$ cat config.mk
export PLATFORM = ihp-sg13g2
export DESIGN_NAME = muldiv_unit
export DESIGN_NICKNAME = d
export VERILOG_FILES = /design/src/rtl/alu_pkg.sv /design/src/rtl/div_core.sv /design/src/rtl/muldiv_unit.sv
export SDC_FILE = /design/constraint.sdc
export NUM_CORES = 2
export LEC_CHECK = 0
export BUFFER_PORTS_ARGS = -buffer_cell sg13g2_buf_4
export CAP_MARGIN = 0
export CORE_UTILIZATION = 30
export DETAILED_ROUTE_END_ITERATION = 8
export PLACE_DENSITY = 0.53
export SYNTH_ARGS = -nofsm -noshare
export SYNTH_HDL_FRONTEND = slang
export SYNTH_SLANG_ARGS = --single-unit
$ cat constraint.sdc
create_clock -name clk -period 8.14 [get_ports clk]
set_input_delay 2.035 -clock clk [delete_from_list [all_inputs] [get_ports clk]]
set_output_delay 2.035 -clock clk [all_outputs]
set_load 0.1 [all_outputs]
$ cat src/rtl/alu_pkg.sv
// Shared ALU operation codes for the decoder, the single-cycle ALU and the muldiv unit.
// Codes with bit 3 set belong to the RV32M multi-cycle unit.
package alu_pkg;

    localparam int XLEN_DEFAULT = 32;

    typedef enum logic [3:0] {
        ALU_ADD    = 4'b0000,
        ALU_SUB    = 4'b0001,
        ALU_AND    = 4'b0010,
        ALU_OR     = 4'b0011,
        ALU_XOR    = 4'b0100,
        ALU_SLL    = 4'b0101,
        ALU_SRL    = 4'b0110,
        ALU_SRA    = 4'b0111,
        ALU_MUL    = 4'b1000,
        ALU_MULH   = 4'b1001,
        ALU_MULHSU = 4'b1010,
        ALU_MULHU  = 4'b1011,
        ALU_DIV    = 4'b1100,
        ALU_DIVU   = 4'b1101,
        ALU_REM    = 4'b1110,
        ALU_REMU   = 4'b1111
    } alu_op_e;

endpackage

$ cat src/rtl/div_core.sv
// Iterative radix-2 restoring divider: one quotient bit per cycle on operand magnitudes,
// sign fixup applied combinationally to the final quotient/remainder registers.
module div_core #(
    parameter int XLEN = 32
) (
    input  logic            clk,
    input  logic            rst,
    input  logic            start,
    input  logic            abort,
    input  logic            is_signed,
    input  logic [XLEN-1:0] dividend,
    input  logic [XLEN-1:0] divisor,
    output logic            last,
    output logic [XLEN-1:0] quotient,
    output logic [XLEN-1:0] remainder
);
    localparam int CW = $clog2(XLEN);

    logic            busy_r;
    logic [CW-1:0]   cnt_r;
    logic [XLEN-1:0] quo_r;
    logic [XLEN-1:0] rem_r;
    logic [XLEN-1:0] dvs_r;
    logic            q_neg_r;
    logic            r_neg_r;
    logic [XLEN-1:0] mag_a_s;
    logic [XLEN-1:0] mag_b_s;
    logic [XLEN:0]   shifted_s;
    logic [XLEN:0]   diff_s;

    // operand magnitudes and one restoring trial subtraction
    always_comb begin
        mag_a_s   = (is_signed && dividend[XLEN-1]) ? ({XLEN{1'b0}} - dividend) : dividend;
        mag_b_s   = (is_signed && divisor[XLEN-1])  ? ({XLEN{1'b0}} - divisor)  : divisor;
        shifted_s = {rem_r, quo_r[XLEN-1]};
        diff_s    = shifted_s - {1'b0, dvs_r};
    end

    // iteration state: load on start, shift one bit per busy cycle, stop after XLEN bits
    always_ff @(posedge clk) begin
        if (rst) begin
            busy_r  <= 1'b0;
            cnt_r   <= {CW{1'b0}};
            quo_r   <= {XLEN{1'b0}};
            rem_r   <= {XLEN{1'b0}};
            dvs_r   <= {XLEN{1'b0}};
            q_neg_r <= 1'b0;
            r_neg_r <= 1'b0;
        end else if (abort) begin
            busy_r <= 1'b0;
        end else if (start) begin
            busy_r  <= 1'b1;
            cnt_r   <= {CW{1'b0}};
            quo_r   <= mag_a_s;
            rem_r   <= {XLEN{1'b0}};
            dvs_r   <= mag_b_s;
            q_neg_r <= is_signed && (dividend[XLEN-1] ^ divisor[XLEN-1]);
            r_neg_r <= is_signed && dividend[XLEN-1];
        end else if (busy_r) begin
            // a clear top bit means the trial subtraction did not go negative
            if (!diff_s[XLEN]) begin
                rem_r <= diff_s[XLEN-1:0];
                quo_r <= {quo_r[XLEN-2:0], 1'b1};
            end else begin
                rem_r <= shifted_s[XLEN-1:0];
                quo_r <= {quo_r[XLEN-2:0], 1'b0};
            end
            cnt_r <= cnt_r + CW'(1);
            if (last) begin
                busy_r <= 1'b0;
            end
        end
    end

    assign last      = busy_r && (cnt_r == CW'(XLEN - 1));
    assign quotient  = q_neg_r ? ({XLEN{1'b0}} - quo_r) : quo_r;
    assign remainder = r_neg_r ? ({XLEN{1'b0}} - rem_r) : rem_r;

endmodule

$ cat src/rtl/muldiv_unit.sv
// RV32M execute unit: multiply in two cycles, divide via div_core, divide special cases
// resolved at accept; one-cycle out_valid pulse per completed operation.
module muldiv_unit #(
    parameter int XLEN = 32
) (
    input  logic            clk,
    input  logic            rst,
    input  logic            in_valid,
    output logic            in_ready,
    input  logic [3:0]      alu_ctrl,
    input  logic [XLEN-1:0] op_a,
    input  logic [XLEN-1:0] op_b,
    input  logic            flush,
    output logic            out_valid,
    output logic [XLEN-1:0] result
);
    import alu_pkg::*;

    localparam int PW = 2 * XLEN;

    typedef enum logic [2:0] {
        S_IDLE  = 3'd0,
        S_MUL   = 3'd1,
        S_DSPEC = 3'd2,
        S_DIV   = 3'd3,
        S_FIX   = 3'd4,
        S_DONE  = 3'd5
    } state_e;

    state_e            state_r;
    state_e            state_s;
    alu_op_e           op_r;
    logic [PW-1:0]     prod_r;
    logic [XLEN-1:0]   spec_r;
    logic [XLEN-1:0]   result_r;
    logic [XLEN-1:0]   result_s;
    logic [XLEN-1:0]   spec_s;
    logic [XLEN-1:0]   div_quo_s;
    logic [XLEN-1:0]   div_rem_s;
    logic              accept_s;
    logic              is_div_s;
    logic              div_signed_s;
    logic              div_zero_s;
    logic              div_ovf_s;
    logic              div_spec_s;
    logic              div_start_s;
    logic              div_last_s;
    logic signed [XLEN:0] mul_a_s;
    logic signed [XLEN:0] mul_b_s;
    logic signed [PW-1:0] prod_s;

    // request decode, divide special cases and the extended-operand product
    always_comb begin
        accept_s     = in_valid && (state_r == S_IDLE) && alu_ctrl[3] && !flush;
        is_div_s     = alu_ctrl[2];
        div_signed_s = !alu_ctrl[0];
        div_zero_s   = (op_b == {XLEN{1'b0}});
        div_ovf_s    = div_signed_s && (op_a == {1'b1, {(XLEN-1){1'b0}}}) && (op_b == {XLEN{1'b1}});
        div_spec_s   = div_zero_s || div_ovf_s;
        div_start_s  = accept_s && is_div_s && !div_spec_s;
        if (div_zero_s) begin
            spec_s = alu_ctrl[1] ? op_a : {XLEN{1'b1}};
        end else if (div_ovf_s) begin
            spec_s = alu_ctrl[1] ? {XLEN{1'b0}} : op_a;
        end else begin
            spec_s = {XLEN{1'b0}};
        end
        // op_a is signed for MULH/MULHSU, op_b only for MULH
        mul_a_s = {((alu_ctrl[1:0] == 2'b01) || (alu_ctrl[1:0] == 2'b10)) ? op_a[XLEN-1] : 1'b0, op_a};
        mul_b_s = {(alu_ctrl[1:0] == 2'b01) ? op_b[XLEN-1] : 1'b0, op_b};
        prod_s  = PW'(mul_a_s) * PW'(mul_b_s);
    end

    // next state and the value captured into result on entry to DONE
    always_comb begin
        state_s  = state_r;
        result_s = result_r;
        case (state_r)
            S_IDLE: begin
                if (accept_s) begin
                    if (!is_div_s) begin
                        state_s = S_MUL;
                    end else if (div_spec_s) begin
                        state_s = S_DSPEC;
                    end else begin
                        state_s = S_DIV;
                    end
                end else begin
                    state_s = S_IDLE;
                end
            end
            S_MUL: begin
                if (flush) begin
                    state_s = S_IDLE;
                end else begin
                    state_s  = S_DONE;
                    result_s = (op_r == ALU_MUL) ? prod_r[XLEN-1:0] : prod_r[PW-1:XLEN];
                end
            end
            S_DSPEC: begin
                if (flush) begin
                    state_s = S_IDLE;
                end else begin
                    state_s  = S_DONE;
                    result_s = spec_r;
                end
            end
            S_DIV: begin
                if (flush) begin
                    state_s = S_IDLE;
                end else if (div_last_s) begin
                    state_s = S_FIX;
                end else begin
                    state_s = S_DIV;
                end
            end
            S_FIX: begin
                if (flush) begin
                    state_s = S_IDLE;
                end else begin
                    state_s  = S_DONE;
                    result_s = ((op_r == ALU_REM) || (op_r == ALU_REMU)) ? div_rem_s : div_quo_s;
                end
            end
            S_DONE:  state_s = S_IDLE;
            default: state_s = S_IDLE;
        endcase
    end

    // state, latched operation and result registers
    always_ff @(posedge clk) begin
        if (rst) begin
            state_r  <= S_IDLE;
            op_r     <= ALU_ADD;
            prod_r   <= {PW{1'b0}};
            spec_r   <= {XLEN{1'b0}};
            result_r <= {XLEN{1'b0}};
        end else begin
            state_r  <= state_s;
            result_r <= result_s;
            if (accept_s) begin
                op_r   <= alu_op_e'(alu_ctrl);
                prod_r <= prod_s;
                spec_r <= spec_s;
            end
        end
    end

    div_core #(.XLEN(XLEN)) u_div_core (
        .clk       (clk),
        .rst       (rst),
        .start     (div_start_s),
        .abort     (flush),
        .is_signed (div_signed_s),
        .dividend  (op_a),
        .divisor   (op_b),
        .last      (div_last_s),
        .quotient  (div_quo_s),
        .remainder (div_rem_s)
    );

    assign in_ready  = (state_r == S_IDLE);
    assign out_valid = (state_r == S_DONE);
    assign result    = result_r;

endmodule
After elaboration in Yosys (flattened, before gate mapping)
Cells that the tools add are included.

storage, ports and cells
  bits in registers = 239
  input port bits = 72
  output and inout bits = 34

cells by class
  $add $sub $neg = 6
  $mul = 1
  equality and inequality tests = 16
  muxes and demuxes = 34
  bitwise operators = 2
  reductions and logical operators = 26

operators with widths
  kind                                                  number
  two-way mux 32 bit                                    18
  subtractor 1 x 32 -> 32 bit (first input constant)    4
  one-hot mux 32 bit (3 select lines)                   1
  equality test 32 bit (second input constant)          2
  multiplier 33 x 33 -> 64 bit                          1
  subtractor 33 x 32 -> 33 bit                          1
  logical NOT 32 bit                                    1
  equality test 4 bit (second input constant)           3
  two-way mux 3 bit                                     4
  logical AND 1 bit                                     11
  two-way mux 5 bit                                     2
  one-hot mux 3 bit (3 select lines)                    1
  two-way mux 1 bit                                     7
  equality test 3 x 2 -> 1 bit (second input constant)  2
  equality test 3 bit (second input constant)           2
  != test 2 bit (second input constant)                 3
  adder 5 x 1 -> 5 bit (second input constant)          1
  equality test 5 bit (second input constant)           1
  AND reduction 2 bit                                   2
  AND reduction 4 bit                                   1
  equality test 3 x 1 -> 1 bit (second input constant)  1
  logical NOT 1 bit                                     3
  logical NOT 3 bit                                     1
  logical OR 1 bit                                      3
  other kinds (9)                                       9

Longest topological paths before layout
  depth after elaboration = 8
  mapped depth = 51
  gate-level depth less buffers = 37

Cells and area by module
A second synthesis with hierarchy kept.

unflattened totals
  cell total of the unflattened synthesis = 11,557
  area total of the unflattened synthesis = 127,773.5 um^2

modules (own cells, without submodules)
  module       instances  cells each  area each (um^2)  seq. area each (um^2)
  muldiv_unit  1          10,229      110,270.8         6,613.5
  div_core     1          1,328       17,502.7          5,094.8

Worst setup path after synthesis
Ideal clock, no wire load.

  path type = input-to-reg
  start point = input port alu_ctrl[0]
  end point = register prod_r[63]
  arrival time = 6,861 ps
  data required time = 8,017 ps
  slack = 1,156 ps
  stages on the path = 48
  path through = buf_8 > nor2b_1 > buf_8 > nand4_1 > buf_2 > and3_1 > or2_1 > xnor2_1 > a21o_1 > buf_1 > nand4_1 > a21o_1 > buf_1 > nand3_1 > buf_1 > a21o_1 > buf_1 > xor2_1 > (+12 left out) > a221oi_1 > buf_2 > o21ai_1 > a22oi_1 > o21ai_1 > a21oi_2 > nor3_1 > o21ai_1 > a21oi_2 > o21ai_1 > nand3_1 > nand4_1 > buf_2 > a21o_1 > o21ai_1 > a21oi_2 > xnor2_1 > a21oi_1

between the ends
  cells in the longest elaborated chain, start to end = 4

RTL lines
  what                                                                        line                                  RTL
  start, declared                                                             muldiv_unit.sv:10                     input logic [3:0] alu_ctrl,
  equality test 2 x 1 -> 1 bit / equality test 2 bit (equally long branches)  muldiv_unit.sv:69, muldiv_unit.sv:70
  logical OR 1 bit                                                            muldiv_unit.sv:69                     mul_a_s = {((alu_ctrl[1:0] == 2'b01) || (alu_ctrl[1:0] == 2'b10)) ? op_a[XLEN-1] : 1'b0, op_a};
  two-way mux 1 bit                                                           muldiv_unit.sv:69
  multiplier 33 x 33 -> 64 bit (*)                                            muldiv_unit.sv:71                     prod_s = PW'(mul_a_s) * PW'(mul_b_s);
  end signal, assigned                                                        muldiv_unit.sv:135                    prod_r <= {PW{1'b0}};
  end signal, assigned                                                        muldiv_unit.sv:143                    prod_r <= prod_s;
  end, declared                                                               muldiv_unit.sv:33                     logic [PW-1:0] prod_r;

Mark *: on every way between the ends. The rest lies on a longest branch, timed or not.
A chain may end at the register's enable or synchronous reset.

Worst setup path after layout
  start point = input port op_a[13]
  end point = register prod_r[63]

between the ends
  cells in the longest elaborated chain, start to end = 1

RTL lines
  what                          line               RTL
  start, declared               muldiv_unit.sv:11  input logic [XLEN-1:0] op_a,
  multiplier 33 x 33 -> 64 bit  muldiv_unit.sv:71

No other way between the ends.

==> metrics <==
Post-CTS Hold Buffers=0; Post-DP HPWL=309300 um; Post-Route WL=~360000 um; largest net degree at the start of global routing=9; row count=175; RSZ-0062 raised after global routing=true; outcome=finished with violations; relative slew slack=53.25%; YS warnings=1; H-tree depth=3; initial antenna violation count=2; clock-pin slew on the worst setup and hold paths=0.02 ns; total CTS buffers=39; register bit total from synthesis=239; max-fanout violation count=1; clk sinks=239; clock skew=roughly 0.0063 ns; number of distinct library cells after synthesis=39; DRT Pass-1 Iters=7; Buf/Inv on CP=9; quantity of I/O buffers inserted on ports=between 100 and 150; Routed WL per cell=27.91 um; die height=approximately 700 um; failing checks=max-fanout violations; worst-path fanout max=8; share of layout cells above drive strength 1=under 10%; vias in the first global route=73.74k; Via Count=78.34k; Area Overhead vs Synth=5.232%; Post-Syn Instances=12.08k; worst setup path class=in2reg; max-cap check violation count=0; WL Metal3=175200 um; grt ovf=0; core outline area=438800 um^2; wl on Metal2=167500 um; CP Capture Type=flop; TritonCTS clock tree=built; n_taps=0; storage element area=around 12000 um^2; multi-input logic area=103500 um^2; GPL Wtd Cong=approximately 0.50; Slew Viols, Final=0; Post-DRT Antenna Nets=0; startpoint types=input port; Initial DRC Count=just over 4k; Tcrit/Tclk final=95.35%; Fin Hold WS=~0.29 ns; # setup viols final=0; insertion delay to the later sink of the worst-skew pair=0.27 ns; Initial Util=30.15%; most used cell, CP=xnor2_1; pre-CTS setup slack=-0.2148 ns; clock root buffer=buf_16; Data arrival, critical path=7.90 ns; Crit-path slowest cell=a221oi_1; Metal4 wire len=between 10000 and 15000 um; worst path required time=between 8 and 9 ns; Max Freq=roughly 0.13 GHz; first-pass GRT wire length=516900 um; Hold Path Class=reg2reg; die width=699.1 um; Avg Inst Size Synth=10.95 um^2; minimum clock period=7.762 ns; Net count, final=approximately 13k; setup ws final=0.3783 ns; delay-heaviest family, CP=compound AO/OA/AOI/OAI gates; die area=~490000 um^2; clk buf depth=3; register area share after synthesis=~8.9%; Placed Instances=12.33k; max incr delay on CP=0.30 ns; io pins=~110; total track usage=roughly 8.9%; final-layout fill cell count=30.75k; post-route non-filler standard cell count=about 13k; Syn Std Cell Area=132300 um^2; residual DRC count=0; final hold vios=0; Worst-Margin Slew=about 1.2 ns; vias per cell=6.120
[synth_stat cells, drive strengths merged]
master	instances	share of area, %
nor4	62	0.55
buf	1567	12
tiehi	1	0.0055
a22oi	349	2.9
mux2	77	1.1
dfrbpq	239	8.9
o21ai	1121	7.7
nor2b	186	1.3
inv	301	1.2
xor2	591	6.5
nor2	1004	5.5
nand2	1870	10
nand3b	42	0.40
or4	15	0.16
or3	68	0.65
xnor2	1813	20
and2	287	2.0
a221oi	126	1.4
and4	33	0.36
and3	72	0.69
a21oi	827	5.7
nor3	261	1.8
nand3	191	1.3
a21o	253	2.4
nand4	294	2.4
or2	212	1.5
nand2b	219	1.5
[placed cells by master, fill, tap and decap left out, types with 5 or more instances in the layout]
| master | count |
|---|---|
| a21o_1 | 248 |
| a21o_2 | 5 |
| a21oi_1 | 786 |
| a21oi_2 | 41 |
| a221oi_1 | 126 |
| a22oi_1 | 349 |
| and2_1 | 287 |
| and3_1 | 69 |
| and4_1 | 31 |
| buf_1 | 1370 |
| buf_16 | 46 |
| buf_2 | 314 |
| buf_4 | 188 |
| buf_8 | 126 |
| dfrbpq_1 | 239 |
| inv_1 | 297 |
| inv_2 | 5 |
| mux2_1 | 75 |
| nand2_1 | 1833 |
| nand2_2 | 37 |
| nand2b_1 | 216 |
| nand3_1 | 191 |
| nand3b_1 | 42 |
| nand4_1 | 294 |
| nor2_1 | 999 |
| nor2_2 | 5 |
| nor2b_1 | 182 |
| nor3_1 | 252 |
| nor3_2 | 9 |
| nor4_1 | 45 |
| nor4_2 | 17 |
| o21ai_1 | 1121 |
| or2_1 | 212 |
| or3_1 | 67 |
| or4_1 | 15 |
| tiehi | 239 |
| xnor2_1 | 1813 |
| xor2_1 | 591 |
[per-stage QoR]
| stage | setup TNS (ns) | utilization [%] | area (um^2) |
|---|---|---|---|
| after detailed placement | -0.4259 | 30.27 | 132800 |
| after global routing | -0.09824 | 31.72 | 139200 |
| after CTS | 0 | 30.70 | 134700 |
| final | 0 | 31.73 | 139200 |
| after global placement | -0.4845 | 30.27 | 132800 |
| after floorplan | 0 | - | 134000 |
[cells by family after synthesis]
| family | synth area share, % |
|---|---|
| multiplexers | 1.056 |
| XOR/XNOR | 26.38 |
| AO/OA/AOI/OAI | 20.09 |
| other | 0.005486 |
| flip-flops | 8.851 |
| AND/OR/NAND/NOR | 30.35 |
| buffers and inverters | 13.27 |
[registers in the layout, indices dropped and copies added, names as in the netlist]
| signal | count |
|---|---|
| u_div_core.rem_r | 32 |
| u_div_core.cnt_r | 5 |
| state_r | 3 |
| u_div_core.q_neg_r | 1 |
| prod_r | 64 |
| op_r | 4 |
| u_div_core.busy_r | 1 |
| u_div_core.quo_r | 32 |
| u_div_core.dvs_r | 32 |
| u_div_core.r_neg_r | 1 |
| spec_r | 32 |
| result | 32 |
[worst register-to-register path: cells and delay by family, from the launching register on]
| kind | cells | stage delay [ns] |
|---|---|---|
| compound gates | 19 | 2.70 |
| xor+xnor | 2 | 0.32 |
| buf+inv | 2 | 0.35 |
| flops | 1 | 0.30 |
| simple gates | 15 | 2.33 |
[cell type report]
cell class	count	share of cell area, %
multi-input combinational	9973	74.36
timing repair buffer	2003	13.45
sequential	239	8.410
clock buffer	41	1.336
tie	239	1.246
inverter	301	1.183
antenna	4	0.01564
clock inverter	1	0.003910
[repair_timing]
action                                  CTS  global route
gates resized for setup                   0           241
endpoints found under the setup margin    0            12
setup buffers                             0           425
[layer usage]
metal,GRT usage [%],up-vias,share of wire (%)
Metal4,0.2528,15,4.0
Metal1,-,40822,-
Metal2,19.16,35785,47
Metal3,16.35,1717,49
Metal5,0,-,0.12
[final timing paths]
| path | cells after the start | startpoint | slack (ns) | to |
|---|---|---|---|---|
| worst max-delay path | 45 | op_a[13] | 0.38 | prod_r[63] |
| worst min-delay path | 2 | prod_r[37] | 0.29 | prod_r[37] |
| worst max register to register | 38 | u_div_core.rem_r[0] | 2.06 | u_div_core.rem_r[24] |
| worst min register to register | 2 | prod_r[37] | 0.29 | prod_r[37] |
Power is not shown: default switching activity piles up to over one toggle a cycle in this logic, so the estimate is an artifact.
